The PDK used here is IHP SG13G2 with a modified .lib file: the timing, capacitance and power values were changed, while the .lef, .gds and wire RC files are unchanged. All results below are for the modified .lib, and differ from what the original PDK gives.

--- config.mk ---
export PLATFORM = ihp-sg13g2
export DESIGN_NAME = sample_write_arbiter
export DESIGN_NICKNAME = d
export VERILOG_FILES = /design/src/rtl/sample_write_arbiter.sv
export SDC_FILE = /design/constraint.sdc
export NUM_CORES = 1
export LEC_CHECK = 0
export ABC_CLOCK_PERIOD_IN_PS = 1700
export BUFFER_PORTS_ARGS = -buffer_cell sg13g2_buf_2
export CAP_MARGIN = 15
export CELL_PAD_IN_SITES_DETAIL_PLACEMENT = 1
export CELL_PAD_IN_SITES_GLOBAL_PLACEMENT = 2
export CORE_AREA = 20 20 145 179
export CTS_BUF_LIST = sg13g2_buf_16
export CTS_CLUSTER_DIAMETER = 40
export DETAILED_ROUTE_END_ITERATION = 7
export DIE_AREA = 0 0 165 199
export LIB_FILES = /design/modified/sg13g2_stdcell_typ_1p20V_25C.lib
export PLACE_DENSITY_LB_ADDON = 0.1
export SLEW_MARGIN = 0
export SYNTH_ARGS = -nofsm -noshare
export SYNTH_HDL_FRONTEND = slang
export SYNTH_SLANG_ARGS = --single-unit
--- constraint.sdc ---
create_clock -name clk -period 1.7 [get_ports clk]
set_input_delay 0.17 -clock clk [delete_from_list [all_inputs] [get_ports clk]]
set_output_delay 0.17 -clock clk [all_outputs]
set_load 0.03 [all_outputs]
--- src/rtl/sample_write_arbiter.sv ---
// Sole writer of the 48-bit sample FIFO: merges timer samples, laser-change, lost-sample and
// (with HEARTBEAT_EN defined) heartbeat records into one prioritised, registered write stream.
module sample_write_arbiter #(
    parameter int unsigned LOST_WIDTH = 16,
    parameter logic [23:0] HB_PERIOD  = 24'd8000000
) (
    input  logic                  clk,
    input  logic                  reset_n,
    input  logic                  enable,
    input  logic                  timer_rdy,
    input  logic [43:0]           timer_data,
    input  logic [3:0]            laser_en,
    input  logic                  fifo_afull,
    output logic                  fifo_wrreq,
    output logic [47:0]           fifo_data,
    output logic                  sample_written,
    output logic [LOST_WIDTH-1:0] lost_count
);

    localparam logic [3:0] TypeLaser = 4'h1;
    localparam logic [3:0] TypeLost  = 4'h2;
    localparam logic [3:0] TypeHb    = 4'h3;

    logic                  wrreq_q, wrreq_d;
    logic [47:0]           data_q, data_d;
    logic                  sw_q, sw_d;
    logic [LOST_WIDTH-1:0] lost_q, lost_d;
    logic [3:0]            last_laser_q, last_laser_d;
    logic                  laser_pend_q, laser_pend_d;
    logic                  hb_pend;
    logic [35:0]           hb_seq;

    logic sel_timer, sel_lost, sel_laser, sel_hb, drop, ctrl_ok;
    logic [35:0] lost_ext;

    assign lost_ext = 36'(lost_q);

    // Control records only go out when the timer is idle and the FIFO has room.
    always_comb begin
        drop      = timer_rdy & fifo_afull;
        sel_timer = timer_rdy & ~fifo_afull;
        ctrl_ok   = ~timer_rdy & ~fifo_afull;
        sel_lost  = ctrl_ok & (lost_q != '0);
        sel_laser = ctrl_ok & ~sel_lost & enable & laser_pend_q;
        sel_hb    = ctrl_ok & ~sel_lost & ~laser_pend_q & enable & hb_pend;
    end

    always_comb begin
        wrreq_d = 1'b0;
        sw_d    = 1'b0;
        data_d  = data_q;
        if (sel_timer) begin
            wrreq_d = 1'b1;
            sw_d    = 1'b1;
            data_d  = {laser_en, timer_data};
        end else if (sel_lost) begin
            wrreq_d = 1'b1;
            data_d  = {laser_en, 4'h0, TypeLost, lost_ext};
        end else if (sel_laser) begin
            wrreq_d = 1'b1;
            data_d  = {laser_en, 4'h0, TypeLaser, 28'b0, last_laser_q, laser_en};
        end else if (sel_hb) begin
            wrreq_d = 1'b1;
            data_d  = {laser_en, 4'h0, TypeHb, hb_seq};
        end
    end

    always_comb begin
        lost_d = lost_q;
        if (drop) begin
            if (lost_q != '1) begin
                lost_d = lost_q + LOST_WIDTH'(1);
            end
        end else if (sel_lost) begin
            lost_d = '0;
        end
    end

    // Laser changes coalesce until issued; while disabled the reference just follows laser_en.
    always_comb begin
        last_laser_d = last_laser_q;
        laser_pend_d = laser_pend_q;
        if (!enable) begin
            last_laser_d = laser_en;
            laser_pend_d = 1'b0;
        end else if (sel_laser) begin
            last_laser_d = laser_en;
            laser_pend_d = 1'b0;
        end else if (laser_en != last_laser_q) begin
            laser_pend_d = 1'b1;
        end
    end

    always_ff @(posedge clk or negedge reset_n) begin
        if (!reset_n) begin
            wrreq_q      <= 1'b0;
            data_q       <= '0;
            sw_q         <= 1'b0;
            lost_q       <= '0;
            last_laser_q <= '0;
            laser_pend_q <= 1'b0;
        end else begin
            wrreq_q      <= wrreq_d;
            data_q       <= data_d;
            sw_q         <= sw_d;
            lost_q       <= lost_d;
            last_laser_q <= last_laser_d;
            laser_pend_q <= laser_pend_d;
        end
    end

`ifdef HEARTBEAT_EN
    logic [23:0] hb_cnt_q;
    logic        hb_pend_q;
    logic [35:0] hb_seq_q;

    assign hb_pend = hb_pend_q;
    assign hb_seq  = hb_seq_q;

    // Terminal count while already pending is absorbed; issuing clears the flag.
    always_ff @(posedge clk or negedge reset_n) begin
        if (!reset_n) begin
            hb_cnt_q  <= '0;
            hb_pend_q <= 1'b0;
            hb_seq_q  <= '0;
        end else if (!enable) begin
            hb_cnt_q  <= '0;
            hb_pend_q <= 1'b0;
        end else begin
            if (hb_cnt_q == HB_PERIOD - 24'd1) begin
                hb_cnt_q  <= '0;
                hb_pend_q <= 1'b1;
            end else begin
                hb_cnt_q <= hb_cnt_q + 24'd1;
            end
            if (sel_hb) begin
                hb_pend_q <= 1'b0;
                hb_seq_q  <= hb_seq_q + 36'd1;
            end
        end
    end
`else
    assign hb_pend = 1'b0;
    assign hb_seq  = '0;
`endif

    assign fifo_wrreq     = wrreq_q;
    assign fifo_data      = data_q;
    assign sample_written = sw_q;
    assign lost_count     = lost_q;

endmodule

--- ihp-sg13g2_excerpts/config.mk ---
# Some lines of ihp-sg13g2/config.mk
# A value set with ?= is a default, which the design's own settings replace.
export DONT_USE_CELLS += \
sg13g2_lgcp_1 \
sg13g2_sighold \
sg13g2_slgcp_1 \
sg13g2_dfrbp_2
export IO_PLACER_V ?= Metal2
export IO_PLACER_H ?= Metal3
export MIN_ROUTING_LAYER    ?= Metal2
export MAX_ROUTING_LAYER    ?= Metal5
--- ihp-sg13g2_excerpts/tech.lef ---
# Some lines of ihp-sg13g2/lef/sg13g2_tech.lef
LAYER Metal2
  TYPE ROUTING ;
  DIRECTION VERTICAL ;
  PITCH 0.48 ;
  WIDTH 0.20 ;
END Metal2
LAYER Metal3
  TYPE ROUTING ;
  DIRECTION HORIZONTAL ;
  PITCH 0.42 ;
  WIDTH 0.20 ;
END Metal3
LAYER Metal4
  TYPE ROUTING ;
  DIRECTION VERTICAL ;
  PITCH 0.48 ;
  WIDTH 0.20 ;
END Metal4
LAYER Metal5
  TYPE ROUTING ;
  DIRECTION HORIZONTAL ;
  PITCH 0.42 ;
  WIDTH 0.20 ;
END Metal5
# Some lines of ihp-sg13g2/lef/sg13g2_stdcell.lef
SITE CoreSite
  CLASS CORE ;
  SIZE 0.48 BY 3.78 ;
END CoreSite
--- ihp-sg13g2_excerpts/setRC.tcl ---
# Some lines of ihp-sg13g2/setRC.tcl
# kohm/um and pF/um, for estimates until the routed wires are extracted.
set_layer_rc -layer Metal2 -resistance 2.53519E-03 -capacitance 1.69121E-04
set_layer_rc -layer Metal3 -resistance 1.54329E-03 -capacitance 1.82832E-04
set_layer_rc -layer Metal4 -resistance 6.31424E-04 -capacitance 1.66454E-04
set_layer_rc -layer Metal5 -resistance 6.84051E-04 -capacitance 8.57431E-05
set_wire_rc -signal -resistance 2.07259E-03 -capacitance 1.73072E-04
set_wire_rc -clock -resistance 2.48603E-03 -capacitance 1.44812E-04
--- ihp-sg13g2_excerpts/modified/cells.lib ---
/* Modified .lib (not the original IHP SG13G2 values) */
/* Excerpt of the modified library that the flow read. It holds, for a selection of cell families,
   the type with the most total area after synthesis of the first run. Some cells of the worst setup
   path after layout of the first run are included. Some of that path's arcs have their delay table,
   with only the index points near the path's slews and loads. Of an arc's conditions, only those
   that set its delay on the path are kept. The other tables are samples, cut to their first index
   points. Everything else is left out. */
/* /design/modified/sg13g2_stdcell_typ_1p20V_25C.lib (modified) */
library (sg13g2_stdcell_typ_1p20V_25C) {
  delay_model : table_lookup;
  capacitive_load_unit (1,pf);
  leakage_power_unit : "1pW";
  time_unit : "1ns";
  voltage_unit : "1V";
  input_threshold_pct_fall : 50;
  input_threshold_pct_rise : 50;
  nom_voltage : 1.2;
  output_threshold_pct_fall : 50;
  output_threshold_pct_rise : 50;
  slew_lower_threshold_pct_fall : 20;
  slew_lower_threshold_pct_rise : 20;
  slew_upper_threshold_pct_fall : 80;
  slew_upper_threshold_pct_rise : 80;
  power_lut_template (POWER_7x7ds1) {
    variable_1 : input_transition_time;
    variable_2 : total_output_net_capacitance;
  }
  lu_table_template (TIMING_DELAY_7x7ds1) {
    variable_1 : input_net_transition;
    variable_2 : total_output_net_capacitance;
  }
  power_lut_template (passive_POWER_7x1ds1) {
    variable_1 : input_transition_time;
  }
  cell (sg13g2_a21o_1) {
    area : 12.7008;
    cell_leakage_power : 159.879;
    pin (X) {
      direction : "output";
      function : "((A1*A2)+B1)";
      max_capacitance : 0.3;
    }
    pin (A1) {
      direction : "input";
      capacitance : 0.00220124;
    }
    pin (A2) {
      direction : "input";
      capacitance : 0.00227395;
    }
    pin (B1) {
      direction : "input";
      capacitance : 0.00213162;
    }
  }
  cell (sg13g2_a22oi_1) {
    area : 10.8486;
    pin (Y) {
      direction : "output";
      function : "!((A1*A2)+(B1*B2))";
      max_capacitance : 0.3;
      timing () {
        related_pin : "B2";
        timing_sense : negative_unate;
        timing_type : combinational;
        when : "(A1 * !A2)";
        cell_rise (TIMING_DELAY_7x7ds1) {
          index_1 ("0.0186, 0.0966");
          index_2 ("0.001, 0.0234, 0.039");
          values ( \
            "0.040079, 0.148659, 0.222497", \
            "0.062909, 0.177655, 0.251779" \
          );
        }
      }
    }
    pin (A1) {
      direction : "input";
      capacitance : 0.00251392;
    }
    pin (A2) {
      direction : "input";
      capacitance : 0.00250751;
    }
    pin (B1) {
      direction : "input";
      capacitance : 0.00246067;
    }
    pin (B2) {
      direction : "input";
      capacitance : 0.00244247;
    }
  }
  cell (sg13g2_and2_1) {
    area : 9.072;
    cell_leakage_power : 151.371;
    pin (X) {
      direction : "output";
      function : "(A*B)";
      max_capacitance : 0.3;
      timing () {
        related_pin : "A";
        timing_sense : positive_unate;
        timing_type : combinational;
        cell_rise (TIMING_DELAY_7x7ds1) {
          index_1 ("0.0186, 0.0966");
          index_2 ("0.001, 0.0234");
          values ( \
            "0.052375, 0.106715", \
            "0.0778049, 0.132914" \
          );
        }
      }
    }
    pin (A) {
      direction : "input";
      capacitance : 0.00300022;
    }
    pin (B) {
      direction : "input";
      capacitance : 0.00299262;
    }
  }
  cell (sg13g2_buf_1) {
    area : 7.2576;
    pin (X) {
      direction : "output";
      function : "A";
      max_capacitance : 0.3;
      timing () {
        related_pin : "A";
        timing_sense : positive_unate;
        timing_type : combinational;
        cell_rise (TIMING_DELAY_7x7ds1) {
          index_1 ("0.0186, 0.0966, 0.174");
          index_2 ("0.0234, 0.039, 0.0648, 0.108");
          values ( \
            "0.148756, 0.204969, 0.297757, 0.45275", \
            "0.192504, 0.248809, 0.34145, 0.496681", \
            "0.220305, 0.276502, 0.3693, 0.524323" \
          );
        }
      }
    }
    pin (A) {
      direction : "input";
      capacitance : 0.00181071;
    }
  }
  cell (sg13g2_buf_8) {
    area : 23.5872;
    cell_leakage_power : 568.006;
    pin (X) {
      direction : "output";
      function : "A";
      max_capacitance : 2.4;
    }
    pin (A) {
      direction : "input";
      capacitance : 0.00685262;
    }
  }
  cell (sg13g2_dfrbpq_1) {
    area : 48.9888;
    cell_leakage_power : 704.512;
    pin (Q) {
      direction : "output";
      function : "IQ";
      max_capacitance : 0.3;
      timing () {
        related_pin : "CLK";
        timing_sense : non_unate;
        timing_type : rising_edge;
        cell_rise (TIMING_DELAY_7x7ds1) {
          index_1 ("0.0186, 0.0966, 0.174");
          index_2 ("0.001, 0.0234");
          values ( \
            "0.146933, 0.208263", \
            "0.18225, 0.24412", \
            "0.206379, 0.268135" \
          );
        }
      }
    }
    pin (CLK) {
      direction : "input";
      capacitance : 0.00296356;
      internal_power () {
        rise_power (passive_POWER_7x1ds1) {
          index_1 ("0.0186, 0.0966, 0.174");
          values ( \
            "0.0201052, 0.0194021, 0.0194502" \
          );
        }
      }
    }
    pin (D) {
      direction : "input";
      capacitance : 0.00151899;
    }
    pin (RESET_B) {
      direction : "input";
      capacitance : 0.00544273;
    }
    ff (IQ,IQN) {
      clear : "RESET_B'";
      clocked_on : "CLK";
      next_state : "D";
    }
  }
  cell (sg13g2_inv_1) {
    area : 5.4432;
    cell_leakage_power : 98.915;
    pin (Y) {
      direction : "output";
      function : "!(A)";
      max_capacitance : 0.3;
      timing () {
        related_pin : "A";
        timing_sense : negative_unate;
        timing_type : combinational;
        cell_rise (TIMING_DELAY_7x7ds1) {
          index_1 ("0.0186, 0.0966, 0.174");
          index_2 ("0.001, 0.0234, 0.039");
          values ( \
            "0.0148066, 0.0611258, 0.0922586", \
            "0.02868, 0.0917129, 0.124086", \
            "0.0356107, 0.115942, 0.152091" \
          );
        }
      }
    }
    pin (A) {
      direction : "input";
      capacitance : 0.00263805;
    }
  }
  cell (sg13g2_mux2_1) {
    area : 18.144;
    cell_leakage_power : 206.925;
    pin (X) {
      direction : "output";
      function : "(!S*A0)+(S*A1)";
      max_capacitance : 0.3;
      timing () {
        related_pin : "A0";
        timing_sense : positive_unate;
        timing_type : combinational;
        cell_rise (TIMING_DELAY_7x7ds1) {
          index_1 ("0.0186, 0.0966, 0.174");
          index_2 ("0.001, 0.0234");
          values ( \
            "0.0715415, 0.135491", \
            "0.103701, 0.167952", \
            "0.125585, 0.190644" \
          );
        }
      }
    }
    pin (A0) {
      direction : "input";
      capacitance : 0.0025303;
    }
    pin (A1) {
      direction : "input";
      capacitance : 0.002625;
    }
    pin (S) {
      direction : "input";
      capacitance : 0.00459578;
    }
  }
  cell (sg13g2_nand2_1) {
    area : 7.2576;
    cell_leakage_power : 74.746;
    pin (Y) {
      direction : "output";
      function : "!(A*B)";
      max_capacitance : 0.3;
      internal_power () {
        related_pin : "B";
        rise_power (POWER_7x7ds1) {
          index_1 ("0.0186, 0.0966");
          index_2 ("0.001, 0.0234, 0.039");
          values ( \
            "0.00351021, 0.00377571, 0.0037313", \
            "0.0032357, 0.00353075, 0.0035401" \
          );
        }
      }
    }
    pin (A) {
      direction : "input";
      capacitance : 0.0026262;
    }
    pin (B) {
      direction : "input";
      capacitance : 0.00271009;
    }
  }
  cell (sg13g2_nand4_1) {
    area : 10.8864;
    pin (Y) {
      direction : "output";
      function : "!(A*B*C*D)";
      max_capacitance : 0.3;
      timing () {
        related_pin : "D";
        timing_sense : negative_unate;
        timing_type : combinational;
        cell_fall (TIMING_DELAY_7x7ds1) {
          index_1 ("0.0966, 0.174");
          index_2 ("0.001, 0.0234, 0.039");
          values ( \
            "0.133817, 0.356682, 0.507861", \
            "0.155595, 0.385526, 0.537367" \
          );
        }
      }
    }
    pin (A) {
      direction : "input";
      capacitance : 0.00261264;
    }
    pin (B) {
      direction : "input";
      capacitance : 0.00273941;
    }
    pin (C) {
      direction : "input";
      capacitance : 0.00275645;
    }
    pin (D) {
      direction : "input";
      capacitance : 0.0027294;
    }
  }
  cell (sg13g2_nor2_1) {
    area : 7.2576;
    cell_leakage_power : 64.6803;
    pin (Y) {
      direction : "output";
      function : "!(A+B)";
      max_capacitance : 0.3;
      timing () {
        related_pin : "A";
        timing_sense : negative_unate;
        timing_type : combinational;
        cell_rise (TIMING_DELAY_7x7ds1) {
          index_1 ("0.0186, 0.0966");
          index_2 ("0.001, 0.0234");
          values ( \
            "0.0532738, 0.219605", \
            "0.0833255, 0.259131" \
          );
        }
      }
    }
    pin (A) {
      direction : "input";
      capacitance : 0.00273661;
    }
    pin (B) {
      direction : "input";
      capacitance : 0.00262715;
    }
  }
  cell (sg13g2_o21ai_1) {
    area : 9.072;
    cell_leakage_power : 181.095;
    pin (Y) {
      direction : "output";
      function : "!((A1+A2)*B1)";
      max_capacitance : 0.3;
      timing () {
        related_pin : "A1";
        timing_sense : negative_unate;
        timing_type : combinational;
        cell_rise (TIMING_DELAY_7x7ds1) {
          index_1 ("0.0186, 0.0966");
          index_2 ("0.001, 0.0234");
          values ( \
            "0.0521364, 0.174429", \
            "0.0743717, 0.199705" \
          );
        }
      }
      internal_power () {
        related_pin : "B1";
        rise_power (POWER_7x7ds1) {
          index_1 ("0.0186, 0.0966");
          index_2 ("0.001, 0.0234, 0.039");
          values ( \
            "0.00329693, 0.00429672, 0.00428188", \
            "0.00299836, 0.00383723, 0.00391309" \
          );
        }
      }
    }
    pin (A1) {
      direction : "input";
      capacitance : 0.00330412;
    }
    pin (A2) {
      direction : "input";
      capacitance : 0.00327379;
    }
    pin (B1) {
      direction : "input";
      capacitance : 0.00314544;
    }
  }
  cell (sg13g2_or4_1) {
    area : 14.5152;
    cell_leakage_power : 192.369;
    pin (X) {
      direction : "output";
      function : "(A+B+C+D)";
      max_capacitance : 0.3;
      timing () {
        related_pin : "C";
        timing_sense : positive_unate;
        timing_type : combinational;
        cell_fall (TIMING_DELAY_7x7ds1) {
          index_1 ("0.0966, 0.174, 0.3294");
          index_2 ("0.001, 0.0234");
          values ( \
            "0.174597, 0.25402", \
            "0.19404, 0.27424", \
            "0.224977, 0.30789" \
          );
        }
      }
    }
    pin (A) {
      direction : "input";
      capacitance : 0.00235494;
    }
    pin (B) {
      direction : "input";
      capacitance : 0.00227241;
    }
    pin (C) {
      direction : "input";
      capacitance : 0.00224259;
    }
    pin (D) {
      direction : "input";
      capacitance : 0.00216788;
    }
  }
  cell (sg13g2_xnor2_1) {
    area : 14.5152;
    cell_leakage_power : 257.092;
    pin (Y) {
      direction : "output";
      function : "!(A^B)";
      max_capacitance : 0.3;
      timing () {
        related_pin : "A";
        timing_sense : non_unate;
        timing_type : combinational;
        cell_rise (TIMING_DELAY_7x7ds1) {
          index_1 ("0.0186, 0.0966, 0.174");
          index_2 ("0.001, 0.0234");
          values ( \
            "0.0609236, 0.208785", \
            "0.0917703, 0.244813", \
            "0.110933, 0.275931" \
          );
        }
      }
    }
    pin (A) {
      direction : "input";
      capacitance : 0.00579044;
    }
    pin (B) {
      direction : "input";
      capacitance : 0.00524096;
    }
  }
}
# results with the modified .lib
; ---- Use of the excerpt's cells after synthesis of the first run
[synth_cells_by_type]
columns = lib_cell, n, area_um2
row1 = dfrbpq_1, 71, 3478.2
row2 = o21ai_1, 55, 499.0
row3 = nand2_1, 42, 304.8
row4 = mux2_1, 15, 272.2
row5 = inv_1, 43, 234.1
row6 = a21o_1, 13, 165.1
row7 = buf_8, 7, 165.1
row8 = a22oi_1, 14, 151.9
row9 = nor2_1, 20, 145.2
row10 = nand4_1, 10, 108.9
row11 = buf_1, 11, 79.8
row12 = xnor2_1, 5, 72.6
row13 = and2_1, 2, 18.1
row14 = or4_1, 1, 14.5
row15 = types not in the excerpt (17), 54, 629.6
row16 = total, 363, 6339.0

; ---- Slew, load and delay along the final worst setup path of the first run
; Loads are pin plus wire capacitance. Wire resistance can move a delay away from a plain table lookup.
[layout_path_start]
path_kind = register to register
launch_clk_at_ns = 0.2628
[layout_arcs]
columns = lib_cell, arc, edge_in_out, input_wire_delay_ns, input_slew_ns, fanout, load_cap_pF, arc_delay_ns
row1 = dfrbpq_1, CLK -> Q, rise -> rise, 0.0000, 0.0318, 2, 0.0105, 0.1790
row2 = buf_1, A -> X, rise -> rise, 0.0001, 0.0489, 5, 0.0291, 0.1861
row3 = nand4_1, D -> Y, rise -> fall, 0.0001, 0.1604, 2, 0.0066, 0.2089
row4 = or4_1, C -> X, fall -> fall, 0.0000, 0.1519, 1, 0.0040, 0.1992
row5 = a22oi_1, B2 -> Y, fall -> rise, 0.0000, 0.0414, 3, 0.0123, 0.1024
row6 = buf_1, A -> X, rise -> rise, 0.0002, 0.1131, 8, 0.0402, 0.2584
row7 = nor2_1, A -> Y, rise -> fall, 0.0007, 0.2181, 1, 0.0044, 0.1116
row8 = nor2_1, A -> Y, fall -> rise, 0.0000, 0.0742, 1, 0.0031, 0.0910
[layout_capture]
arrival_ns = 1.6004
required_ns = 1.8425
slack_ns = 0.2421

# results with the modified .lib
==> run metrics, run 1 <==
post-synth cell types 31; vias per std cell 5.649; Routability Congestion 0.5133; Pleak 661.3 nW; fin area 8285 µm²; drt first pass iters 4; pins over their fanout limit 1; share of cells above drive strength 1 26.90%; Worst Path Arrival 1.60 ns; relative slew slack 83.83%; Final Cycle Share 85.76%; critical path peak fanout 8; Clock H-tree levels 4; routed len/inst 29.99 µm; hold path endpoint fifo_data[19]; CTS resizes 0; final worst slack 0.2421 ns; Ports 119; Mapped Area 6340 µm²; Mapped Cells 363; Final Hold Violating Endpoints 0; number of max-cap violations 0; Seq/Total Area, Yosys 54.87%; die width 165 µm; die area 32840 µm²; hold path depth 3; Setup TNS Final 0 ns; antenna cell count 0; fin crit period 1.458 ns; reg2reg setup slack 0.24 ns; first-pass GRT wire length 24550 µm; Post-CTS Setup Repair Bufs 0; VDD IR max 16330 µV; Tap Cells 0; Syn Area/Cell 17.46 µm²; Hold Buf Count CTS 0; Worst R2R Start lost_count[11]; global-route usage over all layers 6.803%; worst skew pair latency 0.26 ns; Setup Skew 0.004277 ns; Worst setup SP type register; clock-pin slew on the worst setup and hold paths 0.03 ns; Min Hold Slack 0.08002 ns; vias in the first global route 3469; hold crit path type in2reg; yosys warns 1; unrepaired setup endpoints after global routing false; core area 19340 µm²; Cell Rows 41; root buf cell buf_16; Routed Antenna Nets 0; WP data required 1.84 ns; nets 585; worst r2r dst lost_count[6]; via count 3045; pwr/cell area 985.7 nW/µm²; TritonCTS Buffers 17; cell count of the worst reg-to-reg path 7; Area Growth Syn to Fin 30.68%; grt ovf 0; Final setup viols 0; Max Buffers Root-to-Sink 2; Synth Register Bits 71; violated checks max-fanout violations; drt drc 0; pre-CTS setup slack 0.1853 ns; Die Ht 199 µm; Placement Cell Area 7455 µm²; Worst Max-Slew Pin Slew 0.4055 ns; final wirelength 16160 µm; Port Buf Inserts 118; HPWL after detailed placement 13000 µm; largest net degree at the start of global routing 17; starting density of the core 32.78%; Final Max Tran Viols 0; Crit Path Class reg2reg; Worst setup EP type register; status complete, but fails checks; Syn Nets 416; Achievable Freq 685.9 MHz; Top FF cell, synth dfrbpq_1; initial antenna violation count 0; Detailed Route Iter0 Violations 158; TritonCTS clock tree done; Clock Sinks 71; hold path startpoint timer_data[19]
-- worst max-delay path: stages, from the launching register on --
cell and delay, ns:
dfrbpq_1 0.18, buf_1 0.19, nand4_1 0.21, or4_1 0.20, a22oi_1 0.10, buf_1 0.26
nor2_1 0.11, nor2_1 0.09
-- synth_stat cells (7+ instances only) --
cell type / n / share of area, %
a21o_1: 13 / 2.6
nor2_1: 20 / 2.3
buf_8: 7 / 2.6
a22oi_1: 14 / 2.4
dfrbpq_1: 71 / 55
mux2_1: 15 / 4.3
nand2_1: 42 / 4.8
inv_1: 43 / 3.7
o21ai_1: 55 / 7.9
nand2b_1: 7 / 1.0
a21oi_1: 17 / 2.4
buf_1: 11 / 1.3
nand4_1: 10 / 1.7
-- worst max-delay path by stage --
stage              startpoint              end  slack (ns)  depth (start not counted)
2_1_floorplan  lost_count[12]  last_laser_q[0]         0.1                          8
3_3_place_gp   lost_count[12]    fifo_data[21]        0.22                          7
3_5_place_dp    lost_count[6]    fifo_data[21]        0.19                          7
4_1_cts         lost_count[6]    fifo_data[22]        0.18                          7
5_1_grt         lost_count[6]    fifo_data[18]        0.08                          8
6_report       lost_count[11]    lost_count[6]        0.24                          7
-- layer usage --
metal	GRT usage, %	vias up	wire (µm)
Metal1	-	1631	-
Metal5	0	-	0
Metal4	0	0	91
Metal2	17.37	1396	8986
Metal3	10.53	18	7085
-- stage by stage --
| step | cells | utilization, % | total power, W |
|---|---|---|---|
| after floorplan | 363 | - | 0.005416 |
| after global placement | 512 | 38.55 | 0.005763 |
| after detailed placement | 512 | 38.55 | 0.005773 |
| after CTS | 538 | 42.79 | 0.008209 |
| after global routing | 539 | 42.83 | 0.008373 |
| final | 539 | 42.83 | 0.008166 |
-- cells in the final DEF, fill, tap and decap left out, types with 2 or more instances in the layout --
cell type,count
a221oi_1,2
a21o_1,13
nor2_1,20
buf_1,53
mux2_1,15
a22oi_1,14
a21oi_1,17
buf_2,121
nand2_1,42
inv_1,52
nor2b_1,2
dfrbpq_1,71
nand4_1,10
nand3_1,6
o21ai_1,55
buf_16,17
nor4_2,4
and2_1,2
xnor2_1,5
nand2b_1,7
nor3_1,3
-- sequential cells by signal, summed over array words and instances (netlist names) --
name / flops
laser_pend_q: 1
fifo_data: 48
sample_written: 1
last_laser_q: 4
fifo_wrreq: 1
lost_count: 16
-- final cells by class --
cell class	count	area, µm²
clock buffers	17	771.1
flip-flops and latches	71	3478
fillers	1357	11060
clock inverters	9	48.99
repair buffers	174	1482
inverters	44	241.3
multi-input cells	224	2263
-- where the power goes --
group	total, W	switching (W)	internal (W)
Sequential	0.00474	0.0000876	0.00465
Clock	0.00244	0.000551	0.00189
Combinational	0.000988	0.000536	0.000452
-- cell families (layout without fill, tap and decap cells) --
family,Yosys count,count (layout),synth area share (%)
compound gates,102,102,15.99
buf+inv,68,244,9.446
xor+xnor,6,6,1.374
flops,71,71,54.87
mux,15,15,4.293
simple gates,101,101,14.03
(Power assumes the default switching activity.)
==> run 2: changes to the inputs <==
--- a/config.mk
+++ b/config.mk
@@ -5,16 +5,16 @@
 export SDC_FILE = /design/constraint.sdc
 export NUM_CORES = 1
 export LEC_CHECK = 0
-export ABC_CLOCK_PERIOD_IN_PS = 1700
+export ABC_CLOCK_PERIOD_IN_PS = 1840
 export BUFFER_PORTS_ARGS = -buffer_cell sg13g2_buf_2
 export CAP_MARGIN = 15
 export CELL_PAD_IN_SITES_DETAIL_PLACEMENT = 1
 export CELL_PAD_IN_SITES_GLOBAL_PLACEMENT = 2
-export CORE_AREA = 20 20 145 179
+export CORE_AREA = 20 20 140 173
 export CTS_BUF_LIST = sg13g2_buf_16
 export CTS_CLUSTER_DIAMETER = 40
 export DETAILED_ROUTE_END_ITERATION = 7
-export DIE_AREA = 0 0 165 199
+export DIE_AREA = 0 0 160 193
 export LIB_FILES = /design/modified/sg13g2_stdcell_typ_1p20V_25C.lib
 export PLACE_DENSITY_LB_ADDON = 0.1
 export SLEW_MARGIN = 0
==> constraint.sdc (replaced) <==
create_clock -name clk -period 1.84 [get_ports clk]
set_input_delay 0.184 -clock clk [delete_from_list [all_inputs] [get_ports clk]]
set_output_delay 0.184 -clock clk [all_outputs]
set_load 0.03 [all_outputs]
# results with the modified .lib
==> run metrics, run 2 (synthesized netlist as in run 1, its figures left out) <==
grt ovf 0 (unchanged); cell count of the worst reg-to-reg path 7 (unchanged); Ports 119 (unchanged); pre-CTS setup slack 0.1994 ns (+0.01409 ns); Hold Buf Count CTS 0 (unchanged); Max Buffers Root-to-Sink 2 (unchanged); slowest stage delay, CP 0.24 ns (-0.02 ns); Seq. cell area 3478 µm² (unchanged); Tap Cells 0 (unchanged); critical path cell sequence nor4_2, nand4_1, buf_1, a22oi_1, buf_2, nor2_1, nor2_1; status complete, but fails checks; unrepaired setup endpoints after global routing false; TritonCTS clock tree done; die width 160 µm (-3.0%); commonest non-fill, non-tap cell in the layout buf_2; VDD IR max 8777 µV (-46%); Detailed Route Iter0 Violations 153 (-3.2%); antenna cell count 0 (unchanged); Top cell by count, worst path nor2_1; starting density of the core 35.98% (+3.2 points); Worst R2R Start lost_count[11]; pwr/cell area 914.8 nW/µm² (-7.2%); WP data required 1.98 ns (+0.14 ns); CTS resizes 0 (unchanged); Final Max Tran Viols 0 (unchanged); Area Growth Syn to Fin 29.68%; hold path endpoint fifo_data[22]; vias in the first global route 3414 (-1.6%); number of max-cap violations 0 (unchanged); final core occ 46.66% (+3.8 points); Die Ht 193 µm (-3.0%); Routability Congestion 0.5350 (+4.2%); max FFs per register 48 (unchanged); Worst setup EP type register; final wirelength 15860 µm (-1.9%); vias per std cell 5.717 (+1.2%); core area 17620 µm² (-8.9%); area of the multi-input gates 2263 µm² (unchanged); Worst setup SP type register; HPWL after detailed placement 12760 µm (-1.8%); reg2reg setup slack 0.21 ns (-0.03 ns); global-route usage over all layers 7.145% (+0.34 points); launch point of the critical path lost_count[11]; Cell Rows 39 (-4.9%); Clock Sinks 71 (unchanged); hold path depth 3 (unchanged); critical path's slowest cell nor4_2; Min Hold Slack 0.09949 ns (+0.01947 ns); final worst slack 0.2089 ns (-0.03322 ns); Port Buf Inserts 118 (unchanged); Post-CTS Setup Repair Bufs 0 (unchanged); violated checks max-fanout violations; worst skew pair latency 0.26 ns (about the same); initial antenna violation count 0 (unchanged); root buf cell buf_16; drt first pass iters 4 (unchanged); Fill cells 1209 (-11%); Clock H-tree levels 4 (unchanged); worst r2r dst lost_count[6]; first-pass GRT wire length 24200 µm (-1.4%); die area 30880 µm² (-6.0%); share of cells above drive strength 1 27.55% (+0.65 points); hold path startpoint timer_data[22]; via count 3030 (-0.49%); Worst Max-Slew Pin Slew 0.5020 ns (+0.09652 ns); Final setup viols 0 (unchanged); Final Hold Violating Endpoints 0 (unchanged); Achievable Freq 613.1 MHz (-11%); Setup TNS Final 0 ns (unchanged); Pleak 566.3 nW (-14%); relative slew slack 79.98% (-3.8 points); TritonCTS Buffers 17 (unchanged); routed len/inst 29.92 µm (-0.22%); hold crit path type in2reg; critical path peak fanout 7 (-1); pins over their fanout limit 1 (unchanged); clock-pin slew on the worst setup and hold paths 0.03 ns (about the same); Final Cycle Share 88.65% (+2.9 points); fin crit period 1.631 ns (+0.1732 ns); nets 576 (-1.5%); Routed Antenna Nets 0 (unchanged); largest net degree at the start of global routing 17 (unchanged); Worst Path Arrival 1.77 ns (+0.17 ns); drt drc 0 (unchanged); Crit Path Class reg2reg; Setup Skew 0.004176 ns (-0.0001003 ns); most frequent cells in the layout 122 x buf_2, 71 x dfrbpq_1, 55 x o21ai_1, 52 x inv_1, 43 x buf_1
-- run 2: cell types whose count changed in the layout (fill, tap and decap cells not counted), sizes merged --
cell | before | now
buf | 191 | 182
-- run 2: worst max-delay path by stage --
stage                       to  cells past startpoint  slack, ns
2_1_floorplan  last_laser_q[0]                      8       0.24
3_3_place_gp     lost_count[6]                      7       0.23
3_5_place_dp     lost_count[6]                      7       0.20
4_1_cts          lost_count[6]                      7       0.19
5_1_grt          lost_count[6]                      7       0.07
6_report         lost_count[6]                      7       0.21
-- run 2: area by class of cell --
class,instances,area share [%]
Sequential cell,71,42.31
Multi-Input combinational cell,224,27.52
Timing Repair Buffer,165,17.26
Clock buffer,17,9.380
Inverter,44,2.935
Clock inverter,9,0.5959
-- run 2: report_power, final --
group | internal (W) | switching [W]
logic | 0.000403 | 0.000486
clock network | 0.00174 | 0.000511
registers | 0.00430 | 0.0000800
-- run 2: layer usage --
metal | part of all wire (%) | routed length [µm] | global-route usage, % | up-vias
Metal1 | - | - | - | 1613
Metal4 | 0.84 | 133 | 0 | 0
Metal2 | 54 | 8545 | 18.06 | 1398
Metal5 | 0 | 0 | 0 | -
Metal3 | 45 | 7181 | 11.38 | 19
-- run 2: worst max-delay path: cells and delay by family (launching register included) --
family | cells | cell delay (ns)
buffers and inverters | 2 | 0.45
AND/OR/NAND/NOR | 4 | 0.63
flip-flops | 1 | 0.21
AO/OA/AOI/OAI | 1 | 0.23
-- run 2: through the flow --
| stage | power, W | cells | cell area, µm² |
|---|---|---|---|
| 2_1_floorplan | 0.005004 | 363 | 6340 |
| 3_3_place_gp | 0.005309 | 504 | 7401 |
| 3_5_place_dp | 0.005319 | 504 | 7401 |
| 4_1_cts | 0.007572 | 530 | 8221 |
| 5_1_grt | 0.007714 | 530 | 8221 |
| 6_report | 0.007521 | 530 | 8221 |
